[config.mk]
export PLATFORM = asap7
export DESIGN_NAME = prog_loader
export DESIGN_NICKNAME = d
export VERILOG_FILES = /design/src/rtl/prog_loader.sv
export SDC_FILE = /design/constraint.sdc
export NUM_CORES = 1
export LEC_CHECK = 0
export BUFFER_PORTS_ARGS = -buffer_cell BUFx2_ASAP7_75t_R
export CORE_UTILIZATION = 58
export CORNER = TC
export DETAILED_ROUTE_END_ITERATION = 10
export GPL_ROUTABILITY_DRIVEN = 1
export PLACE_DENSITY_LB_ADDON = 0.12
export SYNTH_ARGS = -nofsm -noshare
export SYNTH_HDL_FRONTEND = slang
export SYNTH_SLANG_ARGS = --single-unit
[constraint.sdc]
# times in ps, capacitances in fF
create_clock -name clk -period 565 [get_ports clk]
set_input_delay 113 -clock clk [delete_from_list [all_inputs] [get_ports clk]]
set_output_delay 113 -clock clk [all_outputs]
set_load 1 [all_outputs]
[src/rtl/prog_loader.sv]
// Byte-serial program loader: assembles big-endian byte pairs into instruction
// words, writes them to instruction memory and holds the core until an HLT word lands.
module prog_loader #(
   parameter int INSN_WIDTH = 16,
   parameter int ADDR_WIDTH = 16,
   parameter int MAX_WORDS  = 1024
) (
   input  logic                  clk,
   input  logic                  reset,
   input  logic                  start,
   input  logic                  byte_valid,
   input  logic [7:0]            byte_data,
   output logic                  byte_ready,
   output logic                  mem_we,
   output logic [ADDR_WIDTH-1:0] mem_addr,
   output logic [INSN_WIDTH-1:0] mem_wdata,
   output logic                  cpu_hold,
   output logic                  busy,
   output logic                  done,
   output logic                  error,
   output logic [ADDR_WIDTH-1:0] word_count
);

   localparam logic [ADDR_WIDTH-1:0] START_ADDRESS = '0;
   localparam logic [ADDR_WIDTH-1:0] LAST_ADDRESS  = ADDR_WIDTH'(MAX_WORDS - 1);
   localparam logic [INSN_WIDTH-1:0] INSN_HLT      = '0;

   typedef enum logic [2:0] {IDLE, HIGH, LOW, WRITE, DONE, ERROR} state_t;

   state_t state;
   state_t state_next;
   logic   transfer;
   logic   is_hlt;
   logic   at_last;

   assign transfer = byte_valid & byte_ready;
   assign is_hlt   = (mem_wdata == INSN_HLT);
   assign at_last  = (mem_addr == LAST_ADDRESS);

   always_ff @(posedge clk or posedge reset) begin
      if (reset) begin
         state <= IDLE;
      end else begin
         state <= state_next;
      end
   end

   // Status outputs decode straight from the state so reset clears them immediately.
   always_comb begin
      state_next = state;
      byte_ready = 1'b0;
      mem_we     = 1'b0;
      cpu_hold   = 1'b0;
      busy       = 1'b0;
      done       = 1'b0;
      error      = 1'b0;
      case (state)
         IDLE: begin
            if (start) state_next = HIGH;
         end
         HIGH: begin
            byte_ready = 1'b1;
            busy       = 1'b1;
            cpu_hold   = 1'b1;
            if (transfer) state_next = LOW;
         end
         LOW: begin
            byte_ready = 1'b1;
            busy       = 1'b1;
            cpu_hold   = 1'b1;
            if (transfer) state_next = WRITE;
         end
         WRITE: begin
            mem_we   = 1'b1;
            busy     = 1'b1;
            cpu_hold = 1'b1;
            if (is_hlt)       state_next = DONE;
            else if (at_last) state_next = ERROR;
            else              state_next = HIGH;
         end
         DONE: begin
            done = 1'b1;
            if (start) state_next = HIGH;
         end
         ERROR: begin
            error    = 1'b1;
            cpu_hold = 1'b1;
            if (start) state_next = HIGH;
         end
         default: state_next = IDLE;
      endcase
   end

   // The address only advances when another word will follow, so it never passes the last slot.
   always_ff @(posedge clk or posedge reset) begin
      if (reset) begin
         mem_addr   <= '0;
         mem_wdata  <= '0;
         word_count <= '0;
      end else begin
         case (state)
            IDLE, DONE, ERROR: begin
               if (start) begin
                  mem_addr   <= START_ADDRESS;
                  word_count <= '0;
               end
            end
            HIGH: begin
               if (transfer) mem_wdata[INSN_WIDTH-1 -: 8] <= byte_data;
            end
            LOW: begin
               if (transfer) mem_wdata[7:0] <= byte_data;
            end
            WRITE: begin
               word_count <= word_count + 1'b1;
               if (!is_hlt && !at_last) mem_addr <= mem_addr + 1'b1;
            end
            default: ;
         endcase
      end
   end

endmodule

==> results of run 1 <==
worst max-delay path by stage:
stage                         from           end  slack, ps  depth (start not counted)
after global placement       start  mem_addr[10]        193                          6
after floorplan           state[2]        mem_we        207                          6
final                     state[2]        mem_we        121                          4
after CTS                 state[2]        mem_we        124                          4
after detailed placement  state[2]   mem_addr[6]        184                          7
after global routing      state[2]        mem_we        111                          4
synth_stat cells (2+ instances only):
library cell	instances
AO32x1	6
AO22x1	2
AO21x2	4
INVx1	62
OA211x2	8
OR5x1	2
AND5x1	4
OAI21x1	2
AO21x1	22
BUFx2	16
AOI21x1	3
OA21x2	23
NAND2x1	24
NOR3x1	2
AND2x2	15
NOR2x1	12
OR2x2	3
AND3x1	19
OAI22x1	5
DFFASRHQNx1	51
AND4x1	10
OR4x1	11
OR3x1	17
metrics by stage:
stage / area [um^2] / total power [mW]
3_5_place_dp: 50.3 / 0.297
4_1_cts: 50.9 / 0.341
2_1_floorplan: 45.1 / 0.260
3_3_place_gp: 50.3 / 0.295
5_1_grt: 50.9 / 0.353
6_report: 50.9 / 0.340
area by class of cell:
cell class | instances | area, um^2
clock buffers | 6 | 0.437
clock inverters | 2 | 0.146
fillers | 380 | 20.5
inverters | 62 | 2.73
multi-input cells | 197 | 19.4
flip-flops and latches | 51 | 19.3
well taps | 62 | 1.81
tie cells | 51 | 2.23
repair buffers | 66 | 4.83
state kept, by name, indices dropped and copies added (netlist names):
signal,flops
mem_wdata,16
mem_addr,16
state,3
word_count,16
logic make-up after synthesis:
group                  after synthesis  share of synthesized area, %
AOI/OAI and AO/OA                   77                          19.1
buffers and inverters               80                          9.59
DFF                                 51                          45.1
other                                1                         0.102
and+or+nand+nor                    120                          26.1
power by group:
group	switching [mW]	leakage, nW	internal [mW]
Combinational	0.0747	28.5	0.0779
Sequential	0.0298	8.11	0.111
Clock	0.0341	0.563	0.0123
per-layer routing:
layer / up-vias / global-route usage (%) / wire length (um)
M7: - / 0 / 0
M6: 0 / 0 / 0
M5: 0 / 2.79 / 32
M4: 42 / 3.41 / 81
M3: 201 / 18.6 / 405
M2: 1775 / 20.1 / 307
M1: 1269 / - / -
worst max-delay path, stage by stage, from the launching register on:
cell and delay [ps]:
DFFASRHQNx1 85, INVx1 40, OR3x1 89, INVx1 32, BUFx2 26
==> reports/qor_table.md, run 1 <==
| Stage | Metric | Value |
|:---|:---|:---|
| global route | Total routing usage reported by global routing | 9.16% |
| sta | Transition time of the tightest slew-check pin | 218 ps |
| synth | Largest area contributor in the netlist | DFFASRHQNx1 |
| worst hold path | Terminating pin of the worst hold path | mem_addr[15] |
| sta | Fmax achieved | 2.25 GHz |
| synth | Summed instance area of the synthesized netlist | 42.9 um^2 |
| global route | First-pass GRT wire length | 1.34 mm |
| sta | Clock period minus worst slack | 444 ps |
| power and ir drop | Leakage power of the design | 37.1 nW |
| critical path | Startpoint of the worst register-to-register path | state[2] |
| clocking | Number of CTS-inserted buffers | 5 |
| route | Antenna-violating nets left | 0 |
| sta | RSZ-0062 raised after global routing | no |
| clocking | Clock-pin slew reported for the worst setup and hold paths after clock tree synthesis | 46 ps |
| critical path | R2R setup slack | 169 ps |
| critical path | Crit. End Element | output port |
| cells and area | Antenna diode count | 0 |
| critical path | Highest net fanout along the worst path | 18 |
| synth | Commonest register cell after synthesis | DFFASRHQNx1 |
| sta | Worst setup skew after layout | 7.15 ps |
| worst hold path | Launch instance of the worst min-delay path | mem_addr[15] |
| cells and area | Leading cell type in the layout, fill and taps excluded | BUFx2 |
| global route | Maximum number of pins on one net before global-route repair | 52 |
| power and ir drop | Maximum VDD drop | 0.00235 V |
| power and ir drop | Pwr dens | 6680 mW/mm^2 |
| critical path | Critical register-to-register path endpoint | mem_addr[6] |
| clocking | Master cell of the clock root buffer | BUFx2 |
| clocking | Number of H-tree branching levels | 2 |
| placement | Post-Place Worst Slack | 184 ps |
| placement | Number of instances in the placed design | 489 |
| placement | Detailed placer's ending HPWL | 612 um |
| route | First-pass detailed-route iteration total | 4 |
| sta | Slew margin rel. | 32.0% |
| cells and area | Final net count | 446 |
| synth | Cell variety after synth | 29 |
| sta | Hold_ws | 63.7 ps |
| route | DR vias | 3287 |
| sta | Worst path setup slack after routing | 121 ps |
| cells and area | Cell Count, Final, Fillers Out | 497 |
| route | Initial detailed-routing violation count | 60 |
| floorplanning | Total die area | 112 um^2 |
| route | Ratio of routed vias to standard cells | 6.61 |
| synth | Post-Synthesis Mean Instance Area | 0.130 um^2 |
| cells and area | Most frequent cells in the layout | BUFx2 (71), INVx1 (61), DFFASRHQNx1 (51), TIEHIx1 (51), NAND2x1 (24) |
| critical path | Data required time of the critical path | 452 ps |
| global route | Aggregate global routing overflow | 0 |
| floorplanning | Number of rows created at floorplan | 31 |
| placement | Count of input and output buffers | 65 |
| cells and area | Synthesis-to-finish area growth | 18.7% |
| route | Number of remaining DRC errors | 0 |
| synth | Number of synthesized register bits | 51 |
| sta | Setup Viol. Count Final | 0 |
| critical path | CP arrival | 331 ps |
| synth | Proportion of synthesized chip area in sequential cells | 45.1% |
| floorplanning | Initial standard-cell utilization of the core | 60.1% |
| sta | Portion of the clock cycle consumed by the worst path in the final layout | 78.6% |
| worst hold path | Cells on Worst Hold Path | 1 |
| route | Wire per inst | 1.66 um |
| run status | Outcome | completed |
| clocking | TritonCTS clock tree | done |
| cells and area | Share of cells above drive strength 1 | 29.4% |
| synth | Asr flop ratio synth | 100% |
| clocking | # hold bufs at CTS | 0 |
| global route | Number of global-route vias before repair | 3015 |
| clocking | Maximum root-to-sink buffer count | 2 |
| sta | Number of hold-slack violations in the final timing report | 0 |
| clocking | Number of sinks on the clock net | 51 |
| critical path | Cell count of the worst reg-to-reg path | 7 |
| synth | Synthesized instance count | 329 |
| worst hold path | Worst Hold Class | register to register |
| clocking | CTS resizes | 0 |
| critical path | Class of the most critical setup path | register to output port |
| critical path | Startpoint Class | register |
| synth | Number of warnings printed during yosys synthesis | 1 |
| floorplanning | Core Area | 71.4 um^2 |
| cells and area | Layout Utilization | 71.3% |
| floorplanning | Number of top-level pins | 66 |
| floorplanning | Floorplan die height | 10.6 um |
| floorplanning | Die span in x | 10.6 um |
| sta | Pins Over Slew Limit | 0 |
| synth | Area share of the largest cell type after synthesis | 45.1% |
| clocking | Worst-Skew Late Latency | 58 ps |
| synth | Biggest area contributors in the synthesized netlist | DFFASRHQNx1 (45%), INVx1 (6.3%), OA21x2 (5.5%) |
| clocking | Post-CTS Repair Setup Buffers | 0 |
| route | Final wirelength | 826 um |
| job | # Max-Cap Violations | 0 |
| sta | Summed negative setup slack over all endpoints | 0 ps |
| placement | Routability cong. | 0.572 |
Power figures use the tool's default switching activity.
==> inputs of run 2 (changes only) <==
ABC_AREA = 1   (was unset)
CORE_UTILIZATION = 52   (was 58)
clock period = 390 ps   (was 565 ps; I/O delays follow)
==> reports/qor_table.md, run 2 <==
| Stage | Metric | Value | vs previous |
|:---|:---|:---|:---|
| run status | Outcome | completed | unchanged |
| floorplanning | Total die area | 142 um^2 | was 112 um^2 |
| sta | Number of hold-slack violations in the final timing report | 0 | unchanged |
| synth | Commonest register cell after synthesis | DFFASRHQNx1 | unchanged |
| critical path | Highest net fanout along the worst path | 19 | was 18 |
| floorplanning | Floorplan die height | 11.9 um | was 10.6 um |
| global route | Maximum number of pins on one net before global-route repair | 52 | unchanged |
| synth | Synthesized instance count | 409 | was 329 |
| cells and area | Cell Count, Final, Fillers Out | 595 | was 497 |
| power and ir drop | Sw power | 291 uW | was 139 uW |
| sta | Setup Viol. Count Final | 0 | unchanged |
| clocking | CTS resizes | 0 | unchanged |
| floorplanning | Initial standard-cell utilization of the core | 53.4% | was 60.1% |
| route | Wl on M2 | 371 um | was 307 um |
| cells and area | Area taken by multi-input logic gates | 27.6 um^2 | was 19.4 um^2 |
| critical path | Crit. path cell count | 5 | was 4 |
| sta | Summed negative setup slack over all endpoints | 0 ps | unchanged |
| placement | Count of input and output buffers | 65 | unchanged |
| synth | Area share of the largest cell type after synthesis | 37.7% | was 45.1% |
| sta | Worst setup skew after layout | 6.91 ps | was 7.15 ps |
| synth | Number of warnings printed during yosys synthesis | 1 | unchanged |
| cells and area | Share of cells above drive strength 1 | 23.1% | was 29.4% |
| worst hold path | Cells on Worst Hold Path | 2 | was 1 |
| critical path | Cell breakdown of the critical path | INVx3 > NAND2x2 > NOR2x1 > BUFx4f > BUFx2 | was INVx1 > OR3x1 > INVx1 > BUFx2 |
| power and ir drop | Leakage power of the design | 42.5 nW | was 37.1 nW |
| critical path | Data required time of the critical path | 312 ps | was 452 ps |
| placement | Number of instances in the placed design | 587 | was 489 |
| synth | Commonest cells post-synth | NOR2x1 (63), INVx1 (62), NAND2x1 (58) | was INVx1 (62), DFFASRHQNx1 (51), NAND2x1 (24) |
| cells and area | Antenna diode count | 0 | unchanged |
| clocking | Maximum root-to-sink buffer count | 2 | unchanged |
| power and ir drop | Proportion of power drawn by flip-flops and latches | 35.8% | was 41.5% |
| critical path | Delay of the slowest cell on the worst path | 85 ps | was 89 ps |
| critical path | Cell count of the worst reg-to-reg path | 7 | unchanged |
| sta | Slew margin rel. | 27.6% | was 32.0% |
| route | Antenna-violating nets left | 0 | unchanged |
| placement | Routability cong. | 0.555 | was 0.572 |
| floorplanning | Number of top-level pins | 66 | unchanged |
| clocking | Number of CTS-inserted buffers | 5 | unchanged |
| placement | Detailed placer's ending HPWL | 751 um | was 612 um |
| critical path | Class of the most critical setup path | register to output port | unchanged |
| power and ir drop | Pwr dens | 10000 mW/mm^2 | was 6680 mW/mm^2 |
| critical path | Startpoint Class | register | unchanged |
| route | Initial detailed-routing violation count | 109 | was 60 |
| synth | Asr flop ratio synth | 100% | unchanged |
| global route | First-pass GRT wire length | 1.62 mm | was 1.34 mm |
| clocking | Master cell of the clock root buffer | BUFx2 | unchanged |
| route | Wire per inst | 1.65 um | was 1.66 um |
| sta | Pins Over Slew Limit | 0 | unchanged |
| clocking | # hold bufs at CTS | 0 | unchanged |
| synth | Most common cell in the synthesized netlist | NOR2x1 | was INVx1 |
| synth | Adder-cell area share of the yosys netlist | 0% | unchanged |
| route | First-pass detailed-route iteration total | 4 | unchanged |
| sta | Transition time of the tightest slew-check pin | 232 ps | was 218 ps |
| power and ir drop | Clock network power share | 13.1% | was 13.6% |
| synth | Xor/xnor cell area share of the yosys netlist | 0.626% | was 0% |
| synth | Proportion of synthesized chip area in sequential cells | 37.7% | was 45.1% |
| global route | Number of global-route vias before repair | 3514 | was 3015 |
| power and ir drop | Switching power as a share of total power | 48.3% | was 40.7% |
| cells and area | Most frequent cells in the layout | BUFx2 (70), NOR2x1 (63), INVx1 (61) | was BUFx2 (71), INVx1 (61), DFFASRHQNx1 (51), TIEHIx1 (51), NAND2x1 (24) |
| route | Total M3 wirelength after detailed routing | 488 um | was 405 um |
| job | # Max-Cap Violations | 0 | unchanged |
| route | Number of remaining DRC errors | 0 | unchanged |
| clocking | Clock-pin slew reported for the worst setup and hold paths after clock tree synthesis | 50 ps | was 46 ps |
| clocking | Number of H-tree branching levels | 2 | unchanged |
| worst hold path | Worst Hold Class | primary input to register | was register to register |
| power and ir drop | Internal Power | 312 uW | was 201 uW |
| cells and area | Registers with the most flip-flops | mem_addr x16, mem_wdata x16, word_count x16 | unchanged |
| clocking | TritonCTS clock tree | done | unchanged |
| route | Final wirelength | 982 um | was 826 um |
| sta | RSZ-0062 raised after global routing | no | unchanged |
| critical path | Dominant delay contributor by cell family on the critical path | buffers and inverters | unchanged |
| critical path | Crit. End Element | output port | unchanged |
| route | DR vias | 3685 | was 3287 |
| global route | Total routing usage reported by global routing | 8.91% | was 9.16% |
| clocking | Post-CTS Repair Setup Buffers | 0 | unchanged |
| global route | Aggregate global routing overflow | 0 | unchanged |
| synth | Fraction of the mapped netlist area in compound gates | 19.8% | was 19.1% |
| synth | Largest area contributor in the netlist | DFFASRHQNx1 | unchanged |
| cells and area | Fill cell count | 549 | was 380 |
| route | Ratio of routed vias to standard cells | 6.19 | was 6.61 |
| synth | Post-Synthesis Mean Instance Area | 0.125 um^2 | was 0.130 um^2 |
| clocking | Number of sinks on the clock net | 51 | unchanged |
| synth | Simple-Gate Fraction of Synth Area | 33.5% | was 26.1% |
| critical path | CP arrival | 295 ps | was 331 ps |
| power and ir drop | Maximum VDD drop | 0.00263 V | was 0.00235 V |
| floorplanning | Number of rows created at floorplan | 36 | was 31 |
| critical path | CP Buf/Inv Count | 3 | unchanged |
| sta | Portion of the clock cycle consumed by the worst path in the final layout | 95.5% |  |
| cells and area | Synthesis-to-finish area growth | 17.4% | was 18.7% |
| synth | Number of synthesized register bits | 51 | unchanged |
| cells and area | Final net count | 534 | was 446 |
| critical path | Slowest cell on crit path | DFFASRHQNx1 | was OR3x1 |
| sta | Clock period minus worst slack | 373 ps |  |
| route | M4 routed wirelength | 84 um | was 81 um |
| floorplanning | Die span in x | 11.9 um | was 10.6 um |
| cells and area | Area taken by flip-flops and latches | 19.3 um^2 | unchanged |
| synth | Summed instance area of the synthesized netlist | 51.3 um^2 | was 42.9 um^2 |
| floorplanning | Core Area | 96.1 um^2 | was 71.4 um^2 |
| power and ir drop | Combinational power share | 51.1% | was 44.9% |
| cells and area | Leading cell type in the layout, fill and taps excluded | BUFx2 | unchanged |
| synth | Cell variety after synth | 28 | was 29 |
| sta | Fmax achieved | 2.68 GHz |  |
| clocking | Worst-Skew Late Latency | 60 ps | was 58 ps |
| synth | Combinational family with the most area after synthesis | simple AND/OR/NAND/NOR gates | unchanged |
| synth | Biggest area contributors in the synthesized netlist | DFFASRHQNx1 (38%), NOR2x1 (11%), NAND2x1 (9.9%) | was DFFASRHQNx1 (45%), INVx1 (6.3%), OA21x2 (5.5%) |
==> run 2: cell count changes after synthesis, moves of 9 or more <==
cell     previous run  this run
AOI21x1             3        15
OA21x2             23         8
NAND2x1            24        58
NOR2x1             12        63
OAI21x1             2        35
OR4x1              11         2
==> run 2: through the flow <==
stage                     util (%)  setup WS, ps  total power [mW]  cell area (um^2)  hold slack [ps]
final                         62.7          17.4             0.602              60.2             30.1
after global routing          62.7          4.04             0.629              60.2             26.8
after CTS                     62.6          15.3             0.605              60.2             29.2
after detailed placement      61.9          63.6             0.529              59.4             71.6
after global placement        61.9          69.6             0.526              59.4             69.3
after floorplan                  -          95.4             0.470              53.5             65.5
==> run 2: routing by layer <==
layer / up-vias / global-route usage [%] / part of all wire [%]
M7: - / 0 / 0
M6: 0 / 0 / 0
M5: 2 / 2.38 / 3.9
M4: 41 / 2.65 / 8.6
M3: 188 / 18.4 / 50
M2: 1988 / 20.1 / 38
M1: 1466 / - / -
==> run 2: logic make-up after synthesis <==
logic type             Yosys count
AO/OA/AOI/OAI                   92
flip-flops                      51
AND/OR/NAND/NOR                184
buffers and inverters           79
XOR/XNOR                         2
other                            1
==> run 2: cell type report <==
class,count,share of cell area [%]
multi-input cells,278,45.9
flip-flops and latches,51,32.1
clock buffers,6,0.896
inverters,66,5.04
well taps,72,3.49
clock inverters,2,0.315
repair buffers,69,8.50
tie cells,51,3.71
==> run 2: power groups by stage <==
stage                     Clock [mW]  Sequential (mW)  Combinational (mW)
final                         0.0789            0.215               0.308
after global routing          0.0832            0.219               0.326
after CTS                     0.0792            0.216               0.310
after detailed placement           0            0.221               0.309
after global placement             0            0.220               0.307
after floorplan                    0            0.207               0.263
==> run 2: path summary, 6_finish.rpt <==
path	slack (ps)	end	start
max in group asynchronous	277	mem_addr[6]	reset
hold reg to reg	68	state[2]	state[2]
setup reg to reg	55	mem_addr[14]	state[0]
min in group asynchronous	67	mem_wdata[15]	reset
hold / removal	30	mem_wdata[15]	byte_data[7]
setup / recovery	17	mem_we	state[0]
==> inputs of run 3 (changes only) <==
ABC_AREA = unset   (was 1)
CORE_UTILIZATION = 51   (was 52)
==> reports/qor_table.md, run 3 (synthesis results as in run 1) <==
| Stage | Metric | Value | vs previous |
|:---|:---|:---|:---|
| sta | Slew margin rel. | 30.9% | was 27.6% |
| route | Ratio of routed vias to standard cells | 6.63 | was 6.19 |
| power and ir drop | Maximum VDD drop | 0.00330 V | was 0.00263 V |
| placement | Cell area after placement | 50.9 um^2 | was 59.4 um^2 |
| clocking | TritonCTS clock tree | done | unchanged |
| cells and area | Fill cell count | 500 | was 549 |
| clocking | Master cell of the clock root buffer | BUFx2 | unchanged |
| critical path | Cell breakdown of the critical path | INVx1 > OR3x1 > INVx2 > BUFx2 | was INVx3 > NAND2x2 > NOR2x1 > BUFx4f > BUFx2 |
| cells and area | Area taken by flip-flops and latches | 19.3 um^2 | unchanged |
| clocking | Worst-Skew Late Latency | 61 ps | was 60 ps |
| cells and area | Leading cell type in the layout, fill and taps excluded | BUFx2 | unchanged |
| global route | First-pass GRT wire length | 1.42 mm | was 1.62 mm |
| sta | Fmax achieved | 2.70 GHz | was 2.68 GHz |
| worst hold path | Worst Hold Class | primary input to register | unchanged |
| floorplanning | Initial standard-cell utilization of the core | 52.8% | was 53.4% |
| power and ir drop | Pwr dens | 9800 mW/mm^2 | was 10000 mW/mm^2 |
| cells and area | Cell Count, Final, Fillers Out | 506 | was 595 |
| sta | Worst path setup slack after routing | 19.5 ps | was 17.4 ps |
| clocking | Number of CTS-inserted buffers | 5 | unchanged |
| route | Initial detailed-routing violation count | 91 | was 109 |
| floorplanning | Floorplan die height | 11.2 um | was 11.9 um |
| cells and area | Most frequent cells in the layout | BUFx2 (70), INVx1 (60), DFFASRHQNx1 (51), TIEHIx1 (51), NAND2x1 (24) | was BUFx2 (70), NOR2x1 (63), INVx1 (61) |
| route | First-pass detailed-route iteration total | 4 | unchanged |
| clocking | Number of sinks on the clock net | 51 | unchanged |
| route | Final wirelength | 858 um | was 982 um |
| route | Wire per inst | 1.70 um | was 1.65 um |
| global route | Maximum number of pins on one net before global-route repair | 52 | unchanged |
| global route | Aggregate global routing overflow | 0 | unchanged |
| floorplanning | Number of rows created at floorplan | 33 | was 36 |
| sta | Summed negative setup slack over all endpoints | 0 ps | unchanged |
| placement | Number of instances in the placed design | 498 | was 587 |
| critical path | Crit. End Element | output port | unchanged |
| cells and area | Final net count | 451 | was 534 |
| job | # Max-Cap Violations | 0 | unchanged |
| sta | Portion of the clock cycle consumed by the worst path in the final layout | 95.0% | was 95.5% |
| critical path | Highest net fanout along the worst path | 15 | was 19 |
| critical path | Delay of the slowest cell on the worst path | 86 ps | was 85 ps |
| sta | RSZ-0062 raised after global routing | no | unchanged |
| floorplanning | Die span in x | 11.2 um | was 11.9 um |
| cells and area | Final Instance Area | 51.6 um^2 | was 60.2 um^2 |
| route | Number of remaining DRC errors | 0 | unchanged |
| sta | Clock period minus worst slack | 371 ps | was 373 ps |
| critical path | Data required time of the critical path | 312 ps | about the same |
| route | Antenna-violating nets left | 0 | unchanged |
| critical path | CP arrival | 293 ps | was 295 ps |
| sta | Setup Viol. Count Final | 0 | unchanged |
| clocking | Maximum root-to-sink buffer count | 2 | unchanged |
| critical path | CP Buf/Inv Count | 3 | unchanged |
| global route | Number of global-route vias before repair | 3091 | was 3514 |
| critical path | Class of the most critical setup path | register to output port | unchanged |
| critical path | Slowest cell on crit path | DFFASRHQNx1 | unchanged |
| clocking | Number of H-tree branching levels | 2 | unchanged |
| floorplanning | Core Area | 81.3 um^2 | was 96.1 um^2 |
| cells and area | Antenna diode count | 0 | unchanged |
| sta | Number of hold-slack violations in the final timing report | 0 | unchanged |
| sta | Transition time of the tightest slew-check pin | 221 ps | was 232 ps |
| placement | Detailed placer's ending HPWL | 634 um | was 751 um |
| cells and area | Registers with the most flip-flops | mem_addr x16, mem_wdata x16, word_count x16 | unchanged |
| cells and area | Area taken by multi-input logic gates | 19.4 um^2 | was 27.6 um^2 |
| sta | Worst setup skew after layout | 7.95 ps | was 6.91 ps |
| clocking | Clock-pin slew reported for the worst setup and hold paths after clock tree synthesis | 52 ps | was 50 ps |
| sta | Pins Over Slew Limit | 0 | unchanged |
| cells and area | Synthesis-to-finish area growth | 20.2% | was 17.4% |
| critical path | Startpoint Class | register | unchanged |
| floorplanning | Number of top-level pins | 66 | unchanged |
| global route | Total routing usage reported by global routing | 8.61% | was 8.91% |
| floorplanning | Total die area | 125 um^2 | was 142 um^2 |
| clocking | Post-CTS Repair Setup Buffers | 0 | unchanged |
| route | DR vias | 3355 | was 3685 |
| cells and area | Share of cells above drive strength 1 | 30.5% | was 23.1% |
| power and ir drop | Leakage power of the design | 38.2 nW | was 42.5 nW |
| run status | Outcome | completed | unchanged |
| placement | Routability cong. | 0.542 | was 0.555 |
| critical path | Dominant delay contributor by cell family on the critical path | buffers and inverters | unchanged |
| placement | Count of input and output buffers | 65 | unchanged |
| placement | Post-Place Worst Slack | 62.6 ps | was 63.6 ps |
==> run 3: cell types whose count changed in the layout (fill, tap and decap cells not counted), moves of 5 or more <==
cell     delta
AND4x1      +8
AOI21x1    -12
NAND2x1    -34
NAND2x2     -6
NAND3x1     -5
NOR2x1     -51
OA211x2     +8
OA21x2     +15
OAI21x1    -33
OR3x1       +8
OR4x1       +9
==> run 3: cell type report <==
cell class | count | area share, %
clock buffers | 5 | 0.707
repair buffers | 71 | 10.2
multi-input cells | 197 | 37.6
tie cells | 51 | 4.33
well taps | 66 | 3.73
flip-flops and latches | 51 | 37.5
clock inverters | 3 | 0.566
inverters | 62 | 5.32
==> run 3: stage by stage <==
step / hold slack [ps] / util (%) / power, mW
2_1_floorplan: 60.6 / - / 0.377
3_3_place_gp: 63.7 / 62.6 / 0.434
3_5_place_dp: 66.2 / 62.6 / 0.437
4_1_cts: 29.3 / 63.4 / 0.507
5_1_grt: 26.0 / 63.4 / 0.526
6_report: 30.1 / 63.4 / 0.505
==> run 3: metal layers <==
| layer | routed length, um | up-vias | share of wire, % | global-route usage [%] |
|---|---|---|---|---|
| M7 | 0 | - | 0 | 0 |
| M4 | 76 | 43 | 8.9 | 2.79 |
| M2 | 328 | 1843 | 38 | 19.8 |
| M1 | - | 1279 | - | - |
| M6 | 0 | 0 | 0 | 0 |
| M3 | 419 | 190 | 49 | 17.1 |
| M5 | 33 | 0 | 3.8 | 2.56 |
==> run 3: final timing paths <==
check | end | depth (start not counted) | slack (ps) | from
worst max-delay path | mem_we | 4 | 19 | state[2]
worst min-delay path | mem_wdata[1] | 2 | 30 | byte_data[1]
worst max register to register | word_count[12] | 5 | 57 | word_count[0]
worst min register to register | mem_addr[14] | 1 | 65 | mem_addr[14]
max in group asynchronous | word_count[14] | 2 | 280 | reset
min in group asynchronous | mem_wdata[5] | 2 | 62 | reset
==> run 3: power by group <==
group          internal (mW)  switching (mW)
clock                 0.0178          0.0549
sequential             0.161          0.0381
combinational          0.117           0.117
==> run 3: what timing repair did <==
| item | CTS | global route |
|---|---|---|
| hold buffers | 0 | 0 |
| endpoints found under the setup margin | 1 | 0 |
| resized for setup | 1 | 0 |
